## config.mk

```make
export PLATFORM = asap7
export DESIGN_NAME = display_scan_flat
export DESIGN_NICKNAME = d
export VERILOG_FILES = /design/src/rtl/display_scan_if.sv /design/src/rtl/display_scan.sv /design/src/flat_wrapper.sv
export SDC_FILE = /design/constraint.sdc
export NUM_CORES = 1
export LEC_CHECK = 0
export ABC_AREA = 1
export BUFFER_PORTS_ARGS = -buffer_cell BUFx2_ASAP7_75t_R
export CAP_MARGIN = 25
export CORE_MARGIN = 1.2
export CORE_UTILIZATION = 40
export CORNER = TC
export CTS_CLUSTER_DIAMETER = 50
export DETAILED_ROUTE_END_ITERATION = 16
export GPL_TIMING_DRIVEN = 0
export REMOVE_ABC_BUFFERS = 1
export SLEW_MARGIN = 25
export SYNTH_ARGS = -nofsm -noshare
export SYNTH_HDL_FRONTEND = slang
export SYNTH_SLANG_ARGS = --single-unit
export TNS_END_PERCENT = 5
```

## constraint.sdc

```tcl
# times in ps, capacitances in fF
create_clock -name clk -period 330 [get_ports clk]
set_input_delay 33 -clock clk [delete_from_list [all_inputs] [get_ports clk]]
set_output_delay 33 -clock clk [all_outputs]
set_load 2 [all_outputs]
```

## src/rtl/display_scan_if.sv

```systemverilog
// Bundle between the game/menu logic and the seven-segment scan driver.
// The master supplies patterns, load strobes and display controls; the
// slave (display_scan) drives the segment/select pins and the frame tick.
interface display_scan_if #(
    parameter int DIGITS = 8,
    parameter int SEG_W  = 7
);
    logic                      enable;
    logic [DIGITS*SEG_W-1:0]   seg_in;
    logic                      load;
    logic [DIGITS-1:0]         blink_mask;
    logic [3:0]                brightness;
    logic [SEG_W-1:0]          displayout;
    logic [DIGITS-1:0]         selector;
    logic                      frame_tick;

    modport master (
        output enable, seg_in, load, blink_mask, brightness,
        input  displayout, selector, frame_tick
    );

    modport slave (
        input  enable, seg_in, load, blink_mask, brightness,
        output displayout, selector, frame_tick
    );
endinterface

```

## src/rtl/display_scan.sv

```systemverilog
// Multiplexed seven-segment scan driver: DIGITS common-select digits, each
// owning a DIV-cycle slot that opens with BLANK dead cycles, followed by a
// brightness-scaled lit window.  Segment data is double buffered and swapped
// only at the frame boundary so a frame never mixes old and new patterns.
module display_scan #(
    parameter int DIGITS         = 8,
    parameter int SEG_W          = 7,
    parameter int DIV            = 1350,
    parameter int BLANK          = 8,
    parameter int BLINK_DIV      = 64,
    parameter bit SEG_ACTIVE_LOW = 1'b1,
    parameter bit SEL_ACTIVE_LOW = 1'b0
) (
    input  logic           clk,
    input  logic           rst_n,
    display_scan_if.slave  bus
);

    localparam int SLOT_W = $clog2(DIV);
    localparam int DIG_W  = $clog2(DIGITS);
    localparam int FRM_W  = $clog2(BLINK_DIV + 1);
    localparam int ON_W   = SLOT_W + 1;
    localparam int PROD_W = SLOT_W + 5;

    localparam logic [SLOT_W-1:0] SLOT_LAST  = SLOT_W'(DIV - 1);
    localparam logic [SLOT_W-1:0] BLANK_S    = SLOT_W'(BLANK);
    localparam logic [DIG_W-1:0]  DIGIT_LAST = DIG_W'(DIGITS - 1);
    localparam logic [FRM_W-1:0]  FRM_LAST   = FRM_W'(BLINK_DIV - 1);
    localparam logic [PROD_W-1:0] LIT_SPAN   = PROD_W'(DIV - BLANK);
    localparam logic [SEG_W-1:0]  SEG_OFF    = {SEG_W{SEG_ACTIVE_LOW}};
    localparam logic [DIGITS-1:0] SEL_OFF    = {DIGITS{SEL_ACTIVE_LOW}};

    // Scan state
    logic [SLOT_W-1:0]         slot_cnt_reg;
    logic [DIG_W-1:0]          digit_reg;
    logic [FRM_W-1:0]          frame_cnt_reg;
    logic                      blink_phase_reg;
    logic [ON_W-1:0]           on_len_reg;

    // Frame buffers
    logic [DIGITS*SEG_W-1:0]   shadow_reg;
    logic [DIGITS*SEG_W-1:0]   active_reg;

    // Registered pin drive
    logic [SEG_W-1:0]          displayout_reg;
    logic [DIGITS-1:0]         selector_reg;
    logic                      frame_tick_reg;

    // Decoded views of the current scan position
    logic [PROD_W-1:0]         on_prod;
    logic [ON_W-1:0]           on_len_new;
    logic [ON_W-1:0]           on_len_cur;
    logic [ON_W-1:0]           slot_rel;
    logic                      in_window;
    logic                      blinked;
    logic                      lit;
    logic                      slot_wrap;
    logic                      frame_end;
    logic [SEG_W-1:0]          digit_seg [DIGITS];
    logic [DIGITS-1:0]         digit_onehot;

    // Per-digit views: active pattern slice and select decode
    genvar gi;
    generate
        for (gi = 0; gi < DIGITS; gi++) begin : g_digit
            assign digit_seg[gi]    = active_reg[gi*SEG_W +: SEG_W];
            assign digit_onehot[gi] = (digit_reg == DIG_W'(gi));
        end
    endgenerate

    // Lit length for the slot: product kept at full width so brightness 15
    // yields exactly DIV-BLANK cycles.  At slot 0 the freshly computed value
    // is used directly, so the window is correct even with BLANK = 0.
    assign on_prod    = LIT_SPAN * PROD_W'({1'b0, bus.brightness} + 5'd1);
    assign on_len_new = ON_W'(on_prod >> 4);
    assign on_len_cur = (slot_cnt_reg == '0) ? on_len_new : on_len_reg;

    assign slot_rel   = ON_W'(slot_cnt_reg) - ON_W'(BLANK_S);
    assign in_window  = (slot_cnt_reg >= BLANK_S) && (slot_rel < on_len_cur);
    assign blinked    = blink_phase_reg && bus.blink_mask[digit_reg];
    assign lit        = in_window && !blinked;

    assign slot_wrap  = (slot_cnt_reg == SLOT_LAST);
    assign frame_end  = slot_wrap && (digit_reg == DIGIT_LAST);

    // Slot/digit/frame counters, blink phase and per-slot brightness latch
    always_ff @(posedge clk or negedge rst_n) begin
        if (!rst_n) begin
            slot_cnt_reg    <= '0;
            digit_reg       <= '0;
            frame_cnt_reg   <= '0;
            blink_phase_reg <= 1'b0;
            on_len_reg      <= '0;
        end else if (!bus.enable) begin
            slot_cnt_reg    <= '0;
            digit_reg       <= '0;
            frame_cnt_reg   <= '0;
            blink_phase_reg <= 1'b0;
        end else begin
            slot_cnt_reg <= slot_wrap ? '0 : slot_cnt_reg + SLOT_W'(1);
            if (slot_wrap) begin
                digit_reg <= (digit_reg == DIGIT_LAST) ? '0 : digit_reg + DIG_W'(1);
            end
            if (frame_end) begin
                if (frame_cnt_reg == FRM_LAST) begin
                    frame_cnt_reg   <= '0;
                    blink_phase_reg <= ~blink_phase_reg;
                end else begin
                    frame_cnt_reg   <= frame_cnt_reg + FRM_W'(1);
                end
            end
            if (slot_cnt_reg == '0) begin
                on_len_reg <= on_len_new;
            end
        end
    end

    // Shadow loads on any cycle; active swaps only at the frame boundary,
    // taking a coincident load directly so it is not lost for a frame
    always_ff @(posedge clk or negedge rst_n) begin
        if (!rst_n) begin
            shadow_reg <= '0;
            active_reg <= '0;
        end else begin
            if (bus.load) begin
                shadow_reg <= bus.seg_in;
            end
            if (bus.enable && frame_end) begin
                active_reg <= bus.load ? bus.seg_in : shadow_reg;
            end
        end
    end

    // Registered pin drive derived from the current scan position
    always_ff @(posedge clk or negedge rst_n) begin
        if (!rst_n) begin
            selector_reg   <= SEL_OFF;
            displayout_reg <= SEG_OFF;
            frame_tick_reg <= 1'b0;
        end else if (!bus.enable) begin
            selector_reg   <= SEL_OFF;
            displayout_reg <= SEG_OFF;
            frame_tick_reg <= 1'b0;
        end else begin
            selector_reg   <= lit ? (digit_onehot ^ SEL_OFF) : SEL_OFF;
            displayout_reg <= lit ? (digit_seg[digit_reg] ^ SEG_OFF) : SEG_OFF;
            frame_tick_reg <= frame_end;
        end
    end

    assign bus.selector   = selector_reg;
    assign bus.displayout = displayout_reg;
    assign bus.frame_tick = frame_tick_reg;

endmodule

```

## src/flat_wrapper.sv

```systemverilog
// flat-port wrapper written by rule: the top's interface ports become plain ports
module display_scan_flat 
#(
    parameter int DIGITS         = 8,
    parameter int SEG_W          = 7,
    parameter int DIV            = 1350,
    parameter int BLANK          = 8,
    parameter int BLINK_DIV      = 64,
    parameter bit SEG_ACTIVE_LOW = 1'b1,
    parameter bit SEL_ACTIVE_LOW = 1'b0
)
  (clk, rst_n, bus_enable, bus_seg_in, bus_load, bus_blink_mask, bus_brightness, bus_displayout, bus_selector, bus_frame_tick);
  display_scan_if #(.DIGITS(DIGITS), .SEG_W(SEG_W)) bus_i ();
  input  logic clk;
  input  logic rst_n;
  input wire logic [$bits(bus_i.enable)-1:0] bus_enable;
  input wire logic [$bits(bus_i.seg_in)-1:0] bus_seg_in;
  input wire logic [$bits(bus_i.load)-1:0] bus_load;
  input wire logic [$bits(bus_i.blink_mask)-1:0] bus_blink_mask;
  input wire logic [$bits(bus_i.brightness)-1:0] bus_brightness;
  output wire logic [$bits(bus_i.displayout)-1:0] bus_displayout;
  output wire logic [$bits(bus_i.selector)-1:0] bus_selector;
  output wire logic [$bits(bus_i.frame_tick)-1:0] bus_frame_tick;
  assign bus_i.enable = bus_enable;
  assign bus_i.seg_in = bus_seg_in;
  assign bus_i.load = bus_load;
  assign bus_i.blink_mask = bus_blink_mask;
  assign bus_i.brightness = bus_brightness;
  assign bus_displayout = bus_i.displayout;
  assign bus_selector = bus_i.selector;
  assign bus_frame_tick = bus_i.frame_tick;
  display_scan #(.DIGITS(DIGITS), .SEG_W(SEG_W), .DIV(DIV), .BLANK(BLANK), .BLINK_DIV(BLINK_DIV), .SEG_ACTIVE_LOW(SEG_ACTIVE_LOW), .SEL_ACTIVE_LOW(SEL_ACTIVE_LOW)) u_core (.clk(clk), .rst_n(rst_n), .bus(bus_i));
endmodule
```

# Word-level counts from Yosys, hierarchy flattened
# Cells that the tools add are included.
op_classes:
  mul: 1
  reduce_logical: 9
  n_eq_ne: 12
  bitwise_logic: 3
  add_sub_neg: 5
  muxes: 23
  magnitude_cmp: 4
ops:
  columns: ["op", "count"]
  rows:
  - ["56-bit two-way mux", 1]
  - ["7-bit two-way mux", 7]
  - ["11-bit two-way mux", 2]
  - ["7-bit binary-select mux with 3-bit select", 1]
  - ["10-bit by 16-bit multiplier with 15-bit output (first input constant)", 1]
  - ["8-bit two-way mux", 2]
  - ["3-bit equality test (second input constant)", 4]
  - ["12-bit less-than comparator", 1]
  - ["12-bit two-way mux", 1]
  - ["11-bit by 4-bit subtractor with 12-bit output (second input constant)", 1]
  - ["11-bit by 1-bit adder with 11-bit output (second input constant)", 1]
  - ["11-bit equality test (second input constant)", 1]
  - ["11-bit by 4-bit >= comparator with 1-bit output (second input constant)", 1]
  - ["11-bit zero test", 1]
  - ["3-bit two-way mux", 3]
  - ["7-bit by 1-bit adder with 7-bit output (second input constant)", 1]
  - ["7-bit by 6-bit equality test with 1-bit output (second input constant)", 1]
  - ["7-bit NOT", 1]
  - ["3-bit by 2-bit equality test with 1-bit output (second input constant)", 2]
  - ["2-bit by 1-bit inequality test with 1-bit output (second input constant)", 3]
  - ["4-bit by 1-bit adder with 5-bit output (second input constant)", 1]
  - ["1-bit logical AND", 5]
  - ["1-bit two-way mux", 5]
  - ["4-bit >= comparator (second input constant)", 1]
  - ["other kinds (9)", 9]
word_totals:
  output_inout_bits: 16
  register_bits: 162
  input_bits: 72

# Longest topological paths before layout
logic_depth:
  depth_word: 8
  depth_mapped: 15
  ltp_nobuf: 14

# Worst setup path after synthesis
# OpenSTA, ideal clock, no wires.
synth_timing:
  kind: "flip-flop to flip-flop"
  start: "reg u_core.slot_cnt_reg[4]"
  end: "reg u_core.displayout_reg[0] (netlist: u_core.bus.displayout[0])"
  n_path_buf: 1
  arrival_time_ps: 348.4
  stages_incl_launch_ff: 15
  setup_slack_ps: -39.2
  setup_time_ps: 20.8
  path_cell_list: "DFFASRHQNx1 NAND2x2 NOR2x2 NAND3x2 NOR2x2 NAND2x2 NAND2x1 NAND3x1 OAI21x1 NOR2x1 NAND2x1 OAI21x1 BUFx12f INVx11 NAND2x2"
synth_via:
  elab_chain_cells: 7
  elab_cells_between_ends: 9
synth_rtl:
  columns: ["item", "line", "rtl"]
  rows:
  - ["start, declared", "display_scan.sv:34", "logic [SLOT_W-1:0] slot_cnt_reg;"]
  - ["start signal, assigned", "display_scan.sv:100", "slot_cnt_reg <= slot_wrap ? '0 : slot_cnt_reg + SLOT_W'(1);"]
  - ["parallel branches: the longest is 3 deep, another holds 11-bit by 4-bit subtractor with 12-bit output", null, null]
  - ["1-bit logical AND *", "display_scan.sv:79", "assign in_window = (slot_cnt_reg >= BLANK_S) && (slot_rel < on_len_cur);"]
  - ["1-bit logical AND *", "display_scan.sv:81", "assign lit = in_window && !blinked;"]
  - ["7-bit two-way mux *", "display_scan.sv:146", "displayout_reg <= lit ? (digit_seg[digit_reg] ^ SEG_OFF) : SEG_OFF;"]
  - ["7-bit two-way mux *", "display_scan.sv:140", "end else if (!bus.enable) begin"]
  - ["end signal, assigned", "display_scan.sv:146", null]
  - ["end, declared", "display_scan.sv:45", "logic [SEG_W-1:0] displayout_reg;"]
# Mark *: on every way between the ends.
# A chain may end at the register's enable or synchronous reset.

# Worst setup path after layout
layout_timing:
  start: "reg u_core.digit_reg[0]"
  end: "reg u_core.selector_reg[6] (netlist: u_core.bus.selector[6])"
layout_via:
  elab_chain_cells: 7
  elab_cells_between_ends: 8
layout_rtl:
  columns: ["item", "line", "rtl"]
  rows:
  - ["start, declared", "display_scan.sv:35", "logic [DIG_W-1:0] digit_reg;"]
  - ["start signal, assigned", "display_scan.sv:102", "digit_reg <= (digit_reg == DIGIT_LAST) ? '0 : digit_reg + DIG_W'(1);"]
  - ["1-bit binary-select mux with 3-bit select", "display_scan.sv:80", "assign blinked = blink_phase_reg && bus.blink_mask[digit_reg];"]
  - ["1-bit two-way mux (not written as such)", "display_scan.sv:80", null]
  - ["1-bit logical AND", "display_scan.sv:80", null]
  - ["1-bit zero test", "display_scan.sv:81", null]
  - ["1-bit logical AND", "display_scan.sv:81", null]
  - ["8-bit two-way mux *", "display_scan.sv:145", "selector_reg <= lit ? (digit_onehot ^ SEL_OFF) : SEL_OFF;"]
  - ["8-bit two-way mux *", "display_scan.sv:140", null]
  - ["end signal, assigned", "display_scan.sv:145", null]
  - ["end, declared", "display_scan.sv:46", "logic [DIGITS-1:0] selector_reg;"]
# Every way passes the cells marked *; elsewhere a longest branch is shown, timed or not. The select of a mux whose other input is x is not followed.

==> reports/metrics.csv <==
stage,metric,value,unit
setup_path,Critical Path RT,395,ps
clock_network,Num CTS Buffers,17,
timing,final worst slack,-39.7,ps
clock_network,clock latency at the later pin of the worst-skew pair,88,ps
floorplanning,Die H,19.6,um
final_layout,Area Growth Syn to Fin,33.1,%
setup_path,Reg2Reg Depth,12,
setup_path,Startpoint Class,flip-flop,
clock_network,CTS tree,built,
global_routing,global-route wire length before repair,3740,um
detailed_routing,1st-pass router iterations,4,
timing,minimum period implied by the final worst setup slack,370,ps
synth,XOR/XNOR Fraction of Synth Area,1.90,%
setup_path,CP arrival,434,ps
synth,top_reg_cell synth,DFFASRHQNx1,
min_path,worst hold path class,in -> reg,
pwr,switching part of the total,31.0,%
floorplanning,I/O pins,88,
detailed_routing,Via density,5.95,
global_routing,All-Layer GR Usage,7.43,%
floorplanning,Die ar.,385,um^2
timing,Worst-Margin Slew,201,ps
placement,DP Wirelength,1520,um
setup_path,Setup CP Type,reg -> reg,
detailed_routing,DR iter-0 viols,144,
synth,Seq cells post-synth,162,
final_layout,ant diodes,0,
pwr,logic gate share of total power,16.4,%
timing,final setup fails,40,
timing,Slew headroom,37.1,%
synth,Post-synth ARST share,100,%
detailed_routing,WL M4,146,um
global_routing,vias in the first global route,7659,
placement,Post-DP Area,136,um^2
clock_network,clk buf depth,2,
floorplanning,Initial Util,40.7,%
pwr,Int Power,0.832,mW
synth,sequential share of the synthesized area,51.7,%
timing,Fmax,2.70,GHz
synth,complex-gate fraction of the synthesized area,18.4,%
placement,pre-CTS setup slack,-126,ps
pwr,worst IR drop on VDD,3150,uV
synth,Simple-Gate Fraction of Synth Area,21.1,%
detailed_routing,WL/cell,1.66,um
detailed_routing,DRT Wirelength,2290,um
run_status,outcome,finished with violations,
synth,cell taking the most area after synthesis,DFFASRHQNx1,
synth,Yosys warning total,1,
synth,most common cell in the netlist,DFFASRHQNx1,
clock_network,Worst-path clk slew,18,ps
floorplanning,core area,292,um^2
final_layout,Post-Route Utilization,54.1,%
synth,synthesized area,119,um^2
setup_path,CP endpoint kind,flip-flop,
placement,gpl congestion,0.521,
pwr,clock share of power,42.6,%
synth,"top cells by area, synth","DFFASRHQNx1 (52%), NOR2x1 (10%), AO21x1 (9.4%)",
run_status,failing checks,setup timing,
setup_path,crit path max fanout,17,
final_layout,share of cells above drive strength 1,33.5,%
clock_network,Num Clock Sinks,162,
final_layout,final instance count without filler cells,1377,
synth,post-synth top area share,51.7,%
synth,Yosys cell types,33,
min_path,hold path depth,4,
synth,synthesized netlist cell count,796,
timing,Fin. Hold Viols,0,
floorplanning,chip width,19.6,um
run,# Max-Cap Violations,0,
synth,Syn Area/Cell,0.149,um^2
clock_network,Root Buffer,BUFx4,
detailed_routing,DRC errors left,0,
timing,RSZ-0062 raised after global routing,true,
detailed_routing,WL M3,1110,um
final_layout,design area,158,um^2
synth,post-synthesis adder-cell area fraction,0,%
pwr,Leakage,122,nW
detailed_routing,DR top layer,M5,
timing,Post-Route Skew,8.26,ps
synth,Synth top cells by count,"DFFASRHQNx1 (162), NOR2x1 (138), AO21x1 (128), INVx1 (116)",
timing,final cycle utilization of the critical path,112,%
clock_network,H-tree Lvls,4,
global_routing,largest net degree at the start of global routing,62,
detailed_routing,M2 Wirelength,956,um
floorplanning,Std-Cell Rows,63,
pwr,sw power,0.374,mW
detailed_routing,post-route ant nets,0,
global_routing,GR Overflow Total,0,
final_layout,nets,1310,
timing,fin. max-slew vios,0,
placement,Post-Place Cells,1143,
synth,largest family of logic cells by synthesized area,simple AND/OR/NAND/NOR gates,
placement,I/O Buffers,87,
pwr,power per standard cell area,7630,nW/um^2
detailed_routing,Vias,8199,
pwr,register share of total power,41.0,%
worst max-delay path, stage by stage, from the launching register on:
cell	delay [ps]
DFFASRHQNx1	78
BUFx3	34
AND2x2	44
NAND2x1	20
AND4x1	36
AOI21x1	13
AOI21x1	17
OAI21x1	14
AOI21x1	16
OAI21x1	14
BUFx6f	23
BUFx12f	22
NOR3x1	11
metal layers:
metal / vias up / global-route usage [%]
M1: 3288 / -
M2: 4515 / 17.8
M3: 334 / 14.5
M4: 62 / 1.72
M5: 0 / 2.53
M6: 0 / 0
M7: - / 0
cells in the final DEF, fill, tap and decap left out, drive strengths merged:
cell type | netlist | layout
OAI21 | 15 | 15
AOI22 | 2 | 2
BUF | 34 | 314
OR2 | 2 | 2
XOR2 | 13 | 13
TIEHI | 1 | 162
AO221 | 14 | 14
NAND2 | 39 | 39
AND3 | 15 | 15
NAND3 | 5 | 5
OA21 | 16 | 16
AO32 | 4 | 4
XNOR2 | 1 | 1
DFFASRHQN | 162 | 162
NOR3 | 17 | 17
AND2 | 17 | 18
INV | 120 | 130
CKINVDC | 0 | 3
AO22 | 23 | 23
OR3 | 7 | 7
AND4 | 3 | 3
AO21 | 128 | 128
NOR2 | 146 | 146
AOI21 | 11 | 11
OAI22 | 1 | 1
kinds of logic (layout without fill, tap and decap cells):
logic type	count (synthesis)	after routing
flops	162	162
simple gates	251	252
other cells	1	162
xor+xnor	14	14
compound gates	214	214
buf+inv	154	447
area by class of cell:
cell class | count | area, um^2
fill | 1549 | 134
tap | 126 | 3.67
sequential | 162 | 61.4
tie | 162 | 7.09
multi-input combinational | 480 | 50.1
clock buffer | 19 | 3.75
clock inverter | 13 | 2.06
inverter | 120 | 5.53
timing repair buffer | 295 | 24.5
power by group through the flow:
| stage | Clock, mW | Sequential [mW] | Combinational (mW) |
|---|---|---|---|
| 6_report | 0.514 | 0.494 | 0.198 |
| 5_1_grt | 0.537 | 0.495 | 0.210 |
| 4_1_cts | 0.522 | 0.495 | 0.190 |
| 3_5_place_dp | 0 | 0.506 | 0.154 |
| 3_3_place_gp | 0 | 0.508 | 0.148 |
| 2_1_floorplan | 0 | 0.504 | 0.102 |
worst paths after layout:
check / from / endpoint / slack [ps]
max: u_core.digit_reg[0]$_DFFE_PN0P_ / u_core.bus.selector[6]$_DFF_PN0_ / -40
min: bus_seg_in[11] / u_core.shadow_reg[11]$_DFF_PN0_ / 5
max reg2reg: u_core.digit_reg[0]$_DFFE_PN0P_ / u_core.bus.selector[6]$_DFF_PN0_ / -40
min reg2reg: u_core.on_len_reg[4]$_DFFE_PN0P_ / u_core.on_len_reg[4]$_DFFE_PN0P_ / 57
max in group asynchronous: rst_n / u_core.active_reg[38]$_DFFE_PN0P_ / 228
min in group asynchronous: rst_n / u_core.on_len_reg[9]$_DFFE_PN0P_ / 9
through the flow:
step | hold slack (ps) | power [mW] | TNS [ps]
after floorplan | 6.33 | 0.606 | -5195
after global placement | 58.4 | 0.656 | -11345
after detailed placement | 40.4 | 0.659 | -4876
after CTS | 0.0332 | 1.21 | -1687
after global routing | 0.0992 | 1.24 | -1549
final | 4.62 | 1.21 | -1040
repair_timing:
item / in CTS / in global routing
endpoints found under the hold margin: 164 / 25
pin swaps: 9 / 15
gates resized for setup: 9 / 15
setup endpoints to repair: 87 / 72
hold buffers: 150 / 25
gates cloned: 1 / 0
setup buffers: 20 / 6
Power figures use the tool's default switching activity.
